<file path="src/rtl/rs232_pkg.sv">
// Shared rs232 link definitions: UART FSM states and character constants.
// Used by both the TxD word transmitter and the RxD receiver path.
package rs232_pkg;

  typedef enum logic [2:0] {
    IDLE,
    START,
    DATA,
    STOP,
    DONE
  } uart_state_t;

  localparam logic [7:0] ASCII_CR       = 8'h0D;
  localparam logic [7:0] ASCII_LF       = 8'h0A;
  localparam int         UART_DATA_BITS = 8;
  localparam int         WORD_BITS      = 32;

endpackage

</file>
<file path="src/rtl/ascii_word_tx_if.sv">
// Host-side bus of the word transmitter: word load/start request, busy/done status, serial line.
interface ascii_word_tx_if;
  import rs232_pkg::*;

  logic                 start;
  logic [WORD_BITS-1:0] data_in;
  logic                 txd;
  logic                 busy;
  logic                 done;

  modport master (output start, data_in, input txd, busy, done);
  modport slave  (input start, data_in, output txd, busy, done);

endinterface

</file>
<file path="src/rtl/uart_tx_byte.sv">
// 8N1 serializer for one byte: start bit, 8 data bits LSB first, stop bit, CLKS_PER_BIT clk each.
// A byte offered during the last stop-bit cycle starts its start bit on the next edge, with no idle gap.
module uart_tx_byte
  import rs232_pkg::*;
#(
  parameter int CLKS_PER_BIT = 5208
) (
  input  logic       clk,
  input  logic       rst,
  input  logic       byte_valid,
  input  logic [7:0] byte_data,
  output logic       byte_ready,
  output logic       frame_end,
  output logic       txd
);

  uart_state_t state;
  logic [15:0] baud_cnt;
  logic [2:0]  bit_idx;
  logic [7:0]  shift;
  logic        bit_end;

  assign bit_end    = (baud_cnt == 16'(CLKS_PER_BIT - 1));
  assign frame_end  = (state == STOP) && bit_end;
  assign byte_ready = (state == IDLE) || frame_end;

  always_ff @(posedge clk) begin
    if (rst) begin
      state    <= IDLE;
      baud_cnt <= '0;
      bit_idx  <= '0;
      shift    <= '0;
      txd      <= 1'b1;
    end else if (byte_valid && byte_ready) begin
      state    <= START;
      baud_cnt <= '0;
      bit_idx  <= '0;
      shift    <= byte_data;
      txd      <= 1'b0;
    end else if (state == IDLE) begin
      baud_cnt <= '0;
      txd      <= 1'b1;
    end else if (!bit_end) begin
      baud_cnt <= baud_cnt + 16'd1;
    end else begin
      baud_cnt <= '0;
      case (state)
        START: begin
          state <= DATA;
          txd   <= shift[0];
          shift <= shift >> 1;
        end
        DATA: begin
          if (bit_idx == 3'(UART_DATA_BITS - 1)) begin
            state <= STOP;
            txd   <= 1'b1;
          end else begin
            bit_idx <= bit_idx + 3'd1;
            txd     <= shift[0];
            shift   <= shift >> 1;
          end
        end
        default: begin
          // End of stop bit with nothing offered: back to idle line.
          state <= IDLE;
          txd   <= 1'b1;
        end
      endcase
    end
  end

endmodule

</file>
<file path="src/rtl/ascii_word_tx.sv">
// Sends a latched 32-bit word as four 8N1 characters, MSB byte first; busy for the whole word, done pulse after.
// Optional ASCII_TX_CRLF_EN appends CR LF frames. Starts are accepted only in IDLE (never in the done cycle).
module ascii_word_tx
  import rs232_pkg::*;
#(
  parameter int CLKS_PER_BIT = 5208,
  parameter int NUM_BYTES    = 4
) (
  input  logic            clk,
  input  logic            rst,
  ascii_word_tx_if.slave  bus
);

`ifdef ASCII_TX_CRLF_EN
  localparam int TOTAL_BYTES = NUM_BYTES + 2;
`else
  localparam int TOTAL_BYTES = NUM_BYTES;
`endif
  localparam int CNT_W = $clog2(TOTAL_BYTES + 1);

  // DATA here means "word in flight"; bit-level states live in the serializer.
  uart_state_t          state;
  logic [WORD_BITS-1:0] word_q;
  logic [CNT_W-1:0]     byte_cnt;
  logic                 accept;
  logic                 byte_valid;
  logic                 byte_ready;
  logic                 frame_end;
  logic [7:0]           byte_data;
  logic [7:0]           next_byte;

  assign accept = (state == IDLE) && bus.start;

  always_comb begin
    next_byte = '0;
    for (int i = 0; i < NUM_BYTES; i++) begin
      if (byte_cnt == CNT_W'(i)) next_byte = word_q[8*(NUM_BYTES-1-i) +: 8];
    end
`ifdef ASCII_TX_CRLF_EN
    if (byte_cnt == CNT_W'(NUM_BYTES))     next_byte = ASCII_CR;
    if (byte_cnt == CNT_W'(NUM_BYTES + 1)) next_byte = ASCII_LF;
`endif
  end

  // The first byte bypasses word_q so its start bit begins on the edge after accept.
  assign byte_valid = accept || ((state == DATA) && (byte_cnt < CNT_W'(TOTAL_BYTES)));
  assign byte_data  = accept ? bus.data_in[WORD_BITS-1 -: 8] : next_byte;

  always_ff @(posedge clk) begin
    if (rst) begin
      state    <= IDLE;
      word_q   <= '0;
      byte_cnt <= '0;
      bus.busy <= 1'b0;
      bus.done <= 1'b0;
    end else begin
      bus.done <= 1'b0;
      case (state)
        IDLE: begin
          if (accept) begin
            word_q   <= bus.data_in;
            byte_cnt <= CNT_W'(1);
            state    <= DATA;
            bus.busy <= 1'b1;
          end
        end
        DATA: begin
          if (frame_end) begin
            if (byte_cnt == CNT_W'(TOTAL_BYTES)) begin
              state    <= DONE;
              bus.busy <= 1'b0;
              bus.done <= 1'b1;
            end else begin
              byte_cnt <= byte_cnt + CNT_W'(1);
            end
          end
        end
        default: state <= IDLE;
      endcase
    end
  end

  uart_tx_byte #(
    .CLKS_PER_BIT (CLKS_PER_BIT)
  ) u_tx_byte (
    .clk        (clk),
    .rst        (rst),
    .byte_valid (byte_valid),
    .byte_data  (byte_data),
    .byte_ready (byte_ready),
    .frame_end  (frame_end),
    .txd        (bus.txd)
  );

endmodule

</file>
<file path="src/flat_wrapper.sv">
// flat-port wrapper written by rule: the top's interface ports become plain ports
module ascii_word_tx_flat import rs232_pkg::*;
#(
  parameter int CLKS_PER_BIT = 5208,
  parameter int NUM_BYTES    = 4
)
  (clk, rst, bus_start, bus_data_in, bus_txd, bus_busy, bus_done);
  ascii_word_tx_if bus_i ();
  input  logic clk;
  input  logic rst;
  input wire logic [$bits(bus_i.start)-1:0] bus_start;
  input wire logic [$bits(bus_i.data_in)-1:0] bus_data_in;
  output wire logic [$bits(bus_i.txd)-1:0] bus_txd;
  output wire logic [$bits(bus_i.busy)-1:0] bus_busy;
  output wire logic [$bits(bus_i.done)-1:0] bus_done;
  assign bus_i.start = bus_start;
  assign bus_i.data_in = bus_data_in;
  assign bus_txd = bus_i.txd;
  assign bus_busy = bus_i.busy;
  assign bus_done = bus_i.done;
  ascii_word_tx #(.CLKS_PER_BIT(CLKS_PER_BIT), .NUM_BYTES(NUM_BYTES)) u_core (.clk(clk), .rst(rst), .bus(bus_i));
endmodule
</file>
<file path="config.mk">
export PLATFORM = ihp-sg13g2
export DESIGN_NAME = ascii_word_tx_flat
export DESIGN_NICKNAME = d
export VERILOG_FILES = /design/src/rtl/rs232_pkg.sv /design/src/rtl/ascii_word_tx_if.sv /design/src/rtl/uart_tx_byte.sv /design/src/rtl/ascii_word_tx.sv /design/src/flat_wrapper.sv
export SDC_FILE = /design/constraint.sdc
export NUM_CORES = 1
export LEC_CHECK = 0
export ABC_AREA = 1
export BUFFER_PORTS_ARGS = -buffer_cell sg13g2_buf_4
export CORE_ASPECT_RATIO = 0.8
export CORE_MARGIN = 20
export CORE_UTILIZATION = 60
export DETAILED_ROUTE_END_ITERATION = 8
export PLACE_DENSITY = 0.84
export SYNTH_ARGS = -nofsm -noshare
export SYNTH_HDL_FRONTEND = slang
export SYNTH_SLANG_ARGS = --single-unit
export TNS_END_PERCENT = 10
</file>
<file path="constraint.sdc">
create_clock -name clk -period 2.91 [get_ports clk]
set_input_delay 0.291 -clock clk [delete_from_list [all_inputs] [get_ports clk]]
set_output_delay 0.291 -clock clk [all_outputs]
set_load 0.005 [all_outputs]
</file>
## Word level (Yosys, flattened, before mapping)

Index checks and enable logic that the tools add are counted.

- Input bits: 35
- Word-level logic and storage cells: 94
- Bits in registers: 71
- Output and inout port bits: 3

- Reduce and logical (&&, ||, !) cells: 24
- $lt $le $gt $ge: 1
- $add $sub $neg: 3
- Eq/ne operators: 18
- Multiplexer cells: 33
- Bitwise gates (word level): 4

Operators by type and width:

| kind | number |
|---|---|
| $mux W8 | 9 |
| $mux W3 | 7 |
| $pmux W3 S2 | 3 |
| $add A16 B1 Y16 const B | 1 |
| $eq A16 B13 Y1 const B | 1 |
| $pmux W8 S2 | 1 |
| $reduce_and A4 Y1 | 4 |
| $eq A3 B2 Y1 const B | 5 |
| $mux W1 | 11 |
| $ne A2 B2 Y1 const B | 5 |
| $logic_not A3 Y1 | 3 |
| $reduce_and A3 Y1 | 3 |
| $add A3 B1 Y3 const B | 2 |
| $eq A3 B1 Y1 const B | 2 |
| $eq A3 B3 Y1 const B | 2 |
| $ne A3 B3 Y1 const B | 2 |
| $reduce_bool A3 Y1 | 2 |
| $logic_and A1 B1 Y1 | 4 |
| $not A1 Y1 | 4 |
| $pmux W1 S2 | 2 |
| $reduce_bool A2 Y1 | 2 |
| $reduce_or A4 Y1 | 1 |
| $lt A3 B3 Y1 const B | 1 |
| $reduce_or A3 Y1 | 1 |
| other kinds (4) | 5 |

## Depth between registers and ports, before layout

Gate-level depths: netlist of the first run.

- Depth after elaboration: 7
- Mapped depth: 12
- Gate-level depth less buffers: 11

## Hierarchy

Synthesis of the first run repeated with hierarchy kept, for this count alone.

- Cells, all modules: 439
- Area total of the unflattened synthesis: 6435.4 sq um

By module, submodules not included:

| module | instances | cells an instance | seq. area each (sq um) | area each (sq um) |
|---|---|---|---|---|
| ascii_word_tx | 1 | 266 | 1910.6 | 3757.6 |
| uart_tx_byte | 1 | 173 | 1469.7 | 2677.8 |

## Worst setup path before layout of the first run

No wires, ideal clock.

- Path type: reg-to-reg
- Start: register u_core.u_tx_byte.baud_cnt[0]
- End: register u_core.u_tx_byte.baud_cnt[15]
- Path buffers: 0
- Required time: 2.790 ns
- Stages on the path, launching flop included: 10
- Arrival: 1.202 ns
- Setup time: 0.120 ns
- Period minus slack after synthesis: 1.322 ns
- Path slack: 1.588 ns
- Cell sequence: dfrbpq_1 > nand2_2 > nor3_2 > nand4_1 > nor3_2 > nand4_1 > nor3_2 > nand2_2 > nand2b_2 > nor2b_2

- Longest elaborated chain between the ends: 5
- Elaborated cells on any way between the ends: 6
- Those cells by class: add/sub: 1; eq/ne: 1; reduce/logical: 4

Ends and longest elaborated chain:

| item | line | RTL |
|---|---|---|
| from (decl) | uart_tx_byte.sv:18 | `logic [15:0] baud_cnt;` |
| from (signal assigned) | uart_tx_byte.sv:44 | `baud_cnt <= baud_cnt + 16'd1;` |
| parallel branches: the longest is 5 deep, another holds $add A16 B1 Y16 | - |  |

Several ways; the timed one is not identified.
A chain may end at the register's enable or synchronous reset.

## Worst setup path in the final report of the first run

- Start: register u_core.u_tx_byte.baud_cnt[0]
- End: register u_core.u_tx_byte.shift[4]

- Longest elaborated chain between the ends: 6
- Elaborated cells on any way between the ends: 10
- Those cells by class: eq/ne: 3; mux: 1; reduce/logical: 6

Ends and longest elaborated chain:

| item | line | RTL |
|---|---|---|
| $eq A16 B13 Y1 * | uart_tx_byte.sv:23 | `assign bit_end = (baud_cnt == 16'(CLKS_PER_BIT - 1));` |
| $logic_and A1 B1 Y1 | uart_tx_byte.sv:24 | `assign frame_end = (state == STOP) && bit_end;` |
| $logic_or A1 B1 Y1 | uart_tx_byte.sv:25 | `assign byte_ready = (state == IDLE) \|\| frame_end;` |
| $logic_and A1 B1 Y1 | uart_tx_byte.sv:34 | `end else if (byte_valid && byte_ready) begin` |
| $ne A3 B3 Y1 (no line) (tied with other cells) | - |  |
| $reduce_and A4 Y1 (no line) | - |  |
| to (signal assigned) | uart_tx_byte.sv:38 | `shift <= byte_data;` |
| to (signal assigned) | uart_tx_byte.sv:51 | `shift <= shift >> 1;` |
| to (signal assigned) | uart_tx_byte.sv:60 | `shift <= shift >> 1;` |
| to (decl) | uart_tx_byte.sv:20 | `logic [7:0] shift;` |

Every way passes the cells marked *; elsewhere a longest branch is shown, timed or not.

==> reports/qor.csv, run 1 <==
stage,metric,value,unit
clock_network,CTS HTree Levels,4,
place,PortBufs,37,
sta,final worst-path cycle share,55.8,%
clock_network,CTS max path bufs,2,
clock_network,"CTS clk-pin slew, worst paths",0.03,ns
drt,DR pass1 iterations,4,
die,FP Rows,23,
sta,RSZ-0062 raised after global routing,false,
synth,main combinational cell family by area after synthesis,compound AO/OA/AOI/OAI gates,
status,failing checks,max-fanout violations,
sta,Worst-Margin Slew,0.538,ns
clock_network,CTS Buf Count,17,
pwr,PwrDens,311,nW/um^2
die,die width,154,um
pwr,leakage,176,nW
drt,drt via density,5.43,
drt,drt drc,0,
sta,setup TNS,0,ns
synth,post-synthesis instance total,406,
place,RePlAce Congestion,0.506,
synth,"Avg Cell Area, Syn",15.2,um^2
die,Well-Tap Cells,0,
die,io pins,38,
worst_setup_path,CP peak stage delay,0.21,ns
grt,Tot GR Track Use,7.41,%
place,DPL Wire Length,8.28,mm
finish,"commonest non-fill, non-tap cell in the layout",inv_1,
synth,mux cell area share after synthesis,0,%
synth,Synth Cell Area,6190,um^2
grt,GRT Residual Overflow,0,
grt,largest net degree at the start of global routing,17,
die,Initial Utilization,62.8,%
synth,Synth cell types,27,
pwr,Sw Share,19.4,%
die,Die ar.,20100,um^2
pwr,Worst VDD drop,4.42,mV
finish,Layout Cells excl Fill,544,
clock_network,cts hold-fix bufs,0,
pwr,Int Pwr,1.93,mW
sta,max-slew violation count,0,
die,core box area,9850,um^2
drt,via count,2956,
synth,sequential element share of the synthesized area,54.7,%
synth,number of synthesized register bits,69,
drt,1st-iter DRT viols,222,
finish,P&R area growth vs syn,24.4,%
finish,share of cells above drive strength 1,12.1,%
worst_setup_path,CP startpoint kind,flop,
drt,Metal4 WL,264,um
pwr,Gate power share,11.4,%
clock_network,Resized Gates After CTS,0,
synth,xor/xnor cell area share of the yosys netlist,0,%
sta,pins over their fanout limit,1,
die,Die Ht,131,um
sta,Setup-failing EPs final,0,
sta,headroom to the max-slew limit,78.6,%
worst_setup_path,Crit. End Element,flop,
worst_setup_path,Slowest cell on crit path,dfrbpq_1,
place,Placed Cells,516,
worst_setup_path,WP data required,3.11,ns
synth,Compound-Gate Fraction of Synth Area,19.1,%
pwr,switching pwr,0.463,mW
clock_network,CTS tree,done,
pwr,clock network fraction of total power,29.1,%
worst_setup_path,crit path DAT,1.83,ns
drt,"wirelength, routed",10.5,mm
sta,Max Clock Skew,0.00328,ns
worst_setup_path,crit path cell chain,nand2_2 > nor2_1 > nand2_1 > nor4_2 > nor2_1 > inv_1 > nand2_2 > inv_2 > a21oi_2 > buf_1 > a21oi_1 > nor2b_1,
worst_setup_path,Critical Path Fanout Max,8,
synth,post-synthesis simple-gate area fraction,18.7,%
run,number of max-cap violations,0,
synth,Syn. warnings,1,
finish,Antenna diodes,0,
finish,Nets,570,
clock_network,Post-CTS Setup Inserts,0,
grt,antenna violations before repair,0,
clock_network,root buf cell,buf_4,
clock_network,worst skew pair latency,0.33,ns
status,status,"finished, violations left",
drt,wl on Metal2,5.60,mm
sta,Fin. Hold Viols,0,
sta,post-layout minimum cycle time,1.62,ns
grt,vias in the first global route,2971,
drt,"antenna viol nets, final",0,
drt,routed wire length per instance,19.3,um
hold_path,HP Class,in2reg,
sta,max frequency,616,MHz
grt,first-pass GRT wire length,17.1,mm
worst_setup_path,CP Class,reg2reg,
pwr,sequential group share of total power,59.5,%
clock_network,clock sink count,69,
drt,Metal3 wire len,4.65,mm
finish,most frequent cells in the layout,"inv_1, dfrbpq_1, tiehi, a21oi_1, nand2_1",
power by group through the flow:
stage | combinational [mW] | sequential (mW) | clock [mW]
6_report | 0.273 | 1.42 | 0.696
5_1_grt | 0.306 | 1.43 | 0.742
4_1_cts | 0.270 | 1.42 | 0.709
3_5_place_dp | 0.268 | 1.44 | 0
3_3_place_gp | 0.261 | 1.43 | 0
2_1_floorplan | 0.190 | 1.43 | 0
metal layers:
| metal | share of wire, % | global-route usage (%) |
|---|---|---|
| Metal2 | 53 | 18.3 |
| Metal4 | 2.5 | 0 |
| Metal3 | 44 | 12.1 |
| Metal5 | 0 | 0 |
final timing paths:
| path | from | endpoint | slack [ns] | cells after the start |
|---|---|---|---|---|
| setup / recovery | u_core.u_tx_byte.baud_cnt[0] | u_core.u_tx_byte.shift[4] | 1.29 | 12 |
| hold / removal | rst | u_core.bus.done | 0.14 | 2 |
| setup reg to reg | u_core.u_tx_byte.baud_cnt[0] | u_core.u_tx_byte.shift[4] | 1.29 | 12 |
| hold reg to reg | u_core.word_q[19] | u_core.word_q[19] | 0.29 | 2 |
metrics by stage:
stage / utilization [%] / total power [mW] / setup WS [ns] / hold slack, ns / instance area, um^2
after CTS: 78.2 / 2.40 / 1.32 / 0.126 / 7700
final: 78.2 / 2.39 / 1.29 / 0.137 / 7700
after global routing: 78.2 / 2.47 / 1.18 / 0.120 / 7700
after detailed placement: 73.6 / 1.70 / 1.32 / 0.281 / 7240
after global placement: 73.6 / 1.69 / 1.44 / 0.271 / 7240
after floorplan: - / 1.62 / 1.59 / 0.259 / 6680
cells in the mapped netlist:
cell type	instances	area share (%)
nand4_1	4	0.70
buf_4	1	0.23
or2_1	1	0.15
dfrbpq_1	69	55
nand2_1	41	4.8
a22oi_1	17	3.0
buf_1	15	1.8
nand2_2	3	0.53
nand2b_2	1	0.23
nand2b_1	2	0.29
inv_2	2	0.23
nor2b_1	9	1.3
a21oi_2	1	0.23
nor3_2	3	0.79
and3_1	1	0.21
inv_1	60	5.3
nand3_1	5	0.73
nor3_1	22	3.2
nor4_1	2	0.35
nor2_1	38	4.5
nor2b_2	1	0.21
o21ai_1	32	4.7
a21oi_1	62	9.1
nor4_2	1	0.35
a21o_1	10	2.1
and2_1	2	0.29
tiehi	1	0.12
registers in the layout, summed over array words and instances (netlist names):
register                   cells
u_core.word_q                 32
u_core.u_tx_byte.bit_idx       3
u_core.u_tx_byte.txd           1
u_core.bus.busy                1
u_core.u_tx_byte.state         2
u_core.u_tx_byte.shift         8
u_core.u_tx_byte.baud_cnt     16
u_core.state                   2
u_core.bus.done                1
u_core.byte_cnt                3
logic make-up (layout without fill, tap and decap cells):
group,after synthesis,count (layout)
simple gates,136,136
flops,69,69
compound gates,122,122
buf+inv,78,148
other cells,1,69
layout make-up:
type | count | area [um^2]
tie cells | 69 | 501
repair buffers | 58 | 689
inverters | 62 | 341
clock buffers | 17 | 392
clock inverters | 11 | 59.9
multi-input cells | 258 | 2330
fillers | 440 | 2150
flip-flops and latches | 69 | 3380
critical path: cells and delay by family (launching register included):
kind / cells / cell delay, ns
buffers and inverters: 3 / 0.32
AOI/OAI and AO/OA: 2 / 0.17
and+or+nand+nor: 7 / 0.80
DFF: 1 / 0.21
(Power assumes the default switching activity.)
==> inputs of run 2 (changes only) <==
--- a/config.mk
+++ b/config.mk
@@ -9,9 +9,9 @@
 export BUFFER_PORTS_ARGS = -buffer_cell sg13g2_buf_4
 export CORE_ASPECT_RATIO = 0.8
 export CORE_MARGIN = 20
-export CORE_UTILIZATION = 60
+export CORE_UTILIZATION = 58
 export DETAILED_ROUTE_END_ITERATION = 8
-export PLACE_DENSITY = 0.84
+export PLACE_DENSITY = 0.81
 export SYNTH_ARGS = -nofsm -noshare
 export SYNTH_HDL_FRONTEND = slang
 export SYNTH_SLANG_ARGS = --single-unit
==> constraint.sdc (replaced) <==
create_clock -name clk -period 1.7 [get_ports clk]
set_input_delay 0.17 -clock clk [delete_from_list [all_inputs] [get_ports clk]]
set_output_delay 0.17 -clock clk [all_outputs]
set_load 0.005 [all_outputs]
==> reports/qor.csv, run 2 (same netlist as run 1, synthesis figures left out) <==
stage,metric,value,unit
drt,via count,2937,
drt,drt drc,0,
finish,Top reg by flops,u_core.word_q,
finish,P&R area growth vs syn,25.2,%
die,FP Rows,23,
sta,max frequency,633,MHz
pwr,leakage,187,nW
drt,"antenna viol nets, final",0,
clock_network,root buf cell,buf_4,
drt,DR pass1 iterations,4,
clock_network,CTS tree,done,
die,Die ar.,20600,um^2
sta,final worst-path cycle share,92.9,%
die,die width,155,um
sta,setup TNS,0,ns
finish,most frequent cells in the layout,"inv_1, dfrbpq_1, tiehi, a21oi_1, nand2_1",
grt,antenna violations before repair,0,
die,Well-Tap Cells,0,
finish,top flop regs,"u_core.word_q (32), u_core.u_tx_byte.baud_cnt (16), u_core.u_tx_byte.shift (8)",
clock_network,CTS HTree Levels,4,
finish,final core utilization,77.3,%
sta,Setup-failing EPs final,0,
run,number of max-cap violations,0,
die,core box area,10000,um^2
drt,drt via density,5.36,
die,io pins,38,
grt,GRT Residual Overflow,0,
clock_network,CTS max path bufs,2,
pwr,Gate power share,11.6,%
clock_network,Post-CTS Setup Inserts,0,
worst_setup_path,CP Class,reg2reg,
finish,"commonest non-fill, non-tap cell in the layout",inv_1,
finish,max reg flops,32,
pwr,Int Pwr,3.31,mW
sta,post-layout minimum cycle time,1.58,ns
sta,pins over their fanout limit,1,
drt,routed wire length per instance,19.4,um
sta,Max Clock Skew,0.00416,ns
drt,1st-iter DRT viols,215,
hold_path,HP Class,in2reg,
clock_network,CTS Buf Count,17,
status,status,"finished, violations left",
place,PortBufs,37,
pwr,Worst VDD drop,16.6,mV
sta,RSZ-0062 raised after global routing,false,
clock_network,worst skew pair latency,0.33,ns
grt,Tot GR Track Use,7.41,%
pwr,sequential group share of total power,59.5,%
sta,Worst-Margin Slew,0.271,ns
pwr,switching pwr,0.790,mW
worst_setup_path,WP data required,1.91,ns
sta,max-slew violation count,0,
sta,headroom to the max-slew limit,89.2,%
sta,Fin. Hold Viols,0,
worst_setup_path,Crit. End Element,flop,
drt,"wirelength, routed",10.7,mm
die,Initial Utilization,61.8,%
grt,largest net degree at the start of global routing,17,
grt,first-pass GRT wire length,17.4,mm
pwr,clock network fraction of total power,28.9,%
die,Die Ht,132,um
status,failing checks,max-fanout violations,
place,RePlAce Congestion,0.503,
grt,vias in the first global route,3065,
pwr,Sw Share,19.3,%
place,DPL Wire Length,8.35,mm
finish,Nets,574,
worst_setup_path,crit path DAT,1.79,ns
clock_network,"CTS clk-pin slew, worst paths",0.03,ns
pwr,PwrDens,529,nW/um^2
worst_setup_path,CP startpoint kind,flop,
finish,share of cells above drive strength 1,12.8,%
clock_network,clock sink count,69,
finish,Antenna diodes,0,
worst_setup_path,Critical Path Fanout Max,4,
## run 2: area by class of cell
class | instances | area (um^2)
sequential | 69 | 3380
multi-input combinational | 258 | 2340
fill | 439 | 2270
timing repair buffer | 62 | 733
tie | 69 | 501
clock buffer | 17 | 392
inverter | 62 | 341
clock inverter | 11 | 59.9
## run 2: worst paths after layout
kind / to / slack [ns] / cells past startpoint / start
max: u_core.u_tx_byte.baud_cnt[15] / 0.12 / 9 / u_core.u_tx_byte.baud_cnt[0]
min: u_core.word_q[29] / 0.03 / 3 / bus_data_in[29]
max reg2reg: u_core.u_tx_byte.baud_cnt[15] / 0.12 / 9 / u_core.u_tx_byte.baud_cnt[0]
min reg2reg: u_core.u_tx_byte.baud_cnt[0] / 0.28 / 1 / u_core.u_tx_byte.baud_cnt[0]
## run 2: per-stage QoR
stage | hold slack (ns) | power, mW | worst slack, ns | instances | cell area (um^2)
after global routing | 0.0162 | 4.25 | 0.0152 | 548 | 7740
after floorplan | 0.259 | 2.77 | 0.378 | 474 | 6680
after CTS | 0.0215 | 4.11 | 0.135 | 548 | 7740
after global placement | 0.270 | 2.91 | 0.219 | 519 | 7270
final | 0.0326 | 4.10 | 0.121 | 548 | 7740
after detailed placement | 0.277 | 2.92 | 0.135 | 519 | 7270
## run 2: worst max-delay path: stages (launching register included)
cell and delay, ns:
dfrbpq_1 0.20, nand2_2 0.09, nor3_2 0.13, nand4_1 0.21, nor3_2 0.16, nand4_1 0.23
nor3_2 0.21, nand2_2 0.10, nand2b_2 0.04, nor2b_2 0.09
## run 2: what timing repair did
action / 4_1_cts / 5_1_grt
hold endpoints to repair: 1 / 0
hold buffers: 1 / 0
endpoints found under the setup margin: 0 / 5
resized for setup: 0 / 2
## run 2: power by group through the flow
stage | Sequential [mW] | Combinational [mW] | Clock (mW)
detailed placement | 2.46 | 0.464 | 0
CTS | 2.44 | 0.468 | 1.20
global placement | 2.45 | 0.454 | 0
global route | 2.44 | 0.535 | 1.27
floorplan | 2.44 | 0.325 | 0
finish | 2.44 | 0.476 | 1.18
## run 2: metal layers
layer | vias to the layer above | track usage, % | routed length (um)
Metal5 | - | 0 | 0
Metal1 | 1615 | - | -
Metal2 | 1273 | 17.9 | 5520
Metal4 | 0 | 0 | 255
Metal3 | 49 | 12.4 | 4880
==> inputs of run 3 (changes only) <==
--- a/config.mk
+++ b/config.mk
@@ -11,8 +11,8 @@
 export CORE_MARGIN = 20
 export CORE_UTILIZATION = 58
 export DETAILED_ROUTE_END_ITERATION = 8
-export PLACE_DENSITY = 0.81
+export PLACE_DENSITY = 0.85
 export SYNTH_ARGS = -nofsm -noshare
 export SYNTH_HDL_FRONTEND = slang
 export SYNTH_SLANG_ARGS = --single-unit
-export TNS_END_PERCENT = 10
+export TNS_END_PERCENT = 5
==> reports/qor.csv, run 3 (same netlist as run 1, synthesis figures left out) <==
stage,metric,value,unit
status,status,"finished, violations left",
status,failing checks,max-fanout violations,
sta,Worst-Margin Slew,0.251,ns
die,die width,155,um
worst_setup_path,CP peak stage delay,0.21,ns
sta,headroom to the max-slew limit,90.0,%
pwr,Worst VDD drop,9.48,mV
die,Well-Tap Cells,0,
clock_network,CTS HTree Levels,4,
finish,"commonest non-fill, non-tap cell in the layout",inv_1,
pwr,leakage,183,nW
pwr,Int Pwr,3.31,mW
pwr,sequential group share of total power,59.3,%
clock_network,CTS tree,done,
place,PortBufs,37,
finish,Antenna diodes,0,
grt,antenna violations before repair,0,
worst_setup_path,crit path cell chain,nand2_2 > nor3_2 > nand4_1 > nor3_2 > nand4_1 > buf_2 > nor3_2 > nand2_2 > nand2b_2 > nor2b_2,
drt,"wirelength, routed",11.3,mm
grt,GRT Residual Overflow,0,
place,Placed Cells,519,
sta,final worst-path cycle share,92.6,%
worst_setup_path,Slowest cell on crit path,nand4_1,
grt,largest net degree at the start of global routing,17,
drt,Metal3 wire len,5.14,mm
finish,Nets,576,
die,Die Ht,132,um
sta,max-slew violation count,0,
finish,share of cells above drive strength 1,12.9,%
pwr,Gate power share,11.8,%
finish,top flop regs,"u_core.word_q (32), u_core.u_tx_byte.baud_cnt (16), u_core.u_tx_byte.shift (8)",
drt,routed wire length per instance,20.5,um
grt,first-pass GRT wire length,18.3,mm
finish,P&R area growth vs syn,25.5,%
finish,Layout Cells excl Fill,550,
pwr,clock network fraction of total power,28.9,%
pwr,Sw Share,19.5,%
worst_setup_path,crit path DAT,1.78,ns
drt,"antenna viol nets, final",0,
die,FP Rows,23,
finish,most frequent cells in the layout,"inv_1, dfrbpq_1, tiehi, a21oi_1, nand2_1",
place,DPL Wire Length,8.76,mm
worst_setup_path,WP data required,1.91,ns
sta,post-layout minimum cycle time,1.57,ns
drt,DR pass1 iterations,4,
pwr,PwrDens,529,nW/um^2
drt,via count,3037,
grt,Tot GR Track Use,7.78,%
die,io pins,38,
hold_path,HP Class,in2reg,
finish,max reg flops,32,
clock_network,root buf cell,buf_4,
clock_network,"CTS clk-pin slew, worst paths",0.03,ns
grt,vias in the first global route,3111,
drt,drt drc,0,
worst_setup_path,Crit. End Element,flop,
sta,Final WS setup,0.127,ns
worst_setup_path,CP Class,reg2reg,
drt,drt via density,5.52,
place,dpl ws,0.118,ns
clock_network,clock sink count,69,
worst_setup_path,most frequent CP cell,nor3_2,
sta,final hold slack,0.0392,ns
place,RePlAce Congestion,0.509,
clock_network,CTS Buf Count,17,
die,Initial Utilization,61.8,%
sta,RSZ-0062 raised after global routing,false,
run,number of max-cap violations,0,
pwr,switching pwr,0.802,mW
die,core box area,10000,um^2
worst_setup_path,CP startpoint kind,flop,
drt,Metal4 WL,302,um
sta,pins over their fanout limit,1,
finish,Top reg by flops,u_core.word_q,
drt,1st-iter DRT viols,178,
die,Die ar.,20600,um^2
sta,Max Clock Skew,0.00451,ns
sta,Setup-failing EPs final,0,
drt,top sig layer,Metal5,
sta,max frequency,636,MHz
clock_network,worst skew pair latency,0.33,ns
drt,wl on Metal2,5.82,mm
worst_setup_path,Critical Path Fanout Max,4,
sta,setup TNS,0,ns
clock_network,CTS max path bufs,2,
sta,Fin. Hold Viols,0,
## run 3: changes by cell type in the layout (fill, tap and decap cells not counted)
cell,before,now
buf_1,21,24
nor2_2,0,2
buf_2,3,2
nor2_1,38,36
## run 3: cell type report
class / count / area, um^2
Sequential cell: 69 / 3380
Multi-Input combinational cell: 258 / 2340
Fill cell: 439 / 2250
Timing Repair Buffer: 64 / 746
Tie cell: 69 / 501
Clock buffer: 17 / 392
Inverter: 62 / 341
Clock inverter: 11 / 59.9
## run 3: final timing paths
check	startpoint	to	cells past startpoint	slack (ns)
max	u_core.u_tx_byte.baud_cnt[0]	u_core.u_tx_byte.baud_cnt[15]	10	0.13
max reg2reg	u_core.u_tx_byte.baud_cnt[0]	u_core.u_tx_byte.baud_cnt[15]	10	0.13
min reg2reg	u_core.u_tx_byte.baud_cnt[0]	u_core.u_tx_byte.baud_cnt[0]	1	0.28
min	bus_data_in[26]	u_core.word_q[26]	3	0.04
## run 3: power groups by stage
stage / Clock [mW] / Combinational, mW / Sequential [mW]
after global placement: 0 / 0.451 / 2.45
after detailed placement: 0 / 0.469 / 2.46
after global routing: 1.26 / 0.542 / 2.44
final: 1.19 / 0.486 / 2.44
after CTS: 1.20 / 0.475 / 2.44
after floorplan: 0 / 0.325 / 2.44
## run 3: what timing repair did
item / 4_1_cts / 5_1_grt
endpoints found under the hold margin: 1 / 0
hold buffers: 1 / 0
setup endpoints to repair: 0 / 5
gates resized for setup: 0 / 4
setup buffers: 0 / 2
## run 3: critical path, delay by kind of cell (launching register included)
family / cells / cell delay [ns]
flops: 1 / 0.20
buf+inv: 1 / 0.12
simple gates: 9 / 1.14
## run 3: through the flow
| stage | cell area [um^2] | power [mW] | utilization, % |
|---|---|---|---|
| floorplan | 6680 | 2.77 | - |
| global placement | 7270 | 2.90 | 72.6 |
| detailed placement | 7270 | 2.93 | 72.6 |
| CTS | 7730 | 4.12 | 77.2 |
| global route | 7760 | 4.25 | 77.5 |
| finish | 7760 | 4.11 | 77.5 |
## run 3: metal layers
layer | vias up | GRT usage (%)
Metal5 | - | 0
Metal4 | 4 | 0.0446
Metal3 | 59 | 13.0
Metal2 | 1359 | 18.8
Metal1 | 1615 | -
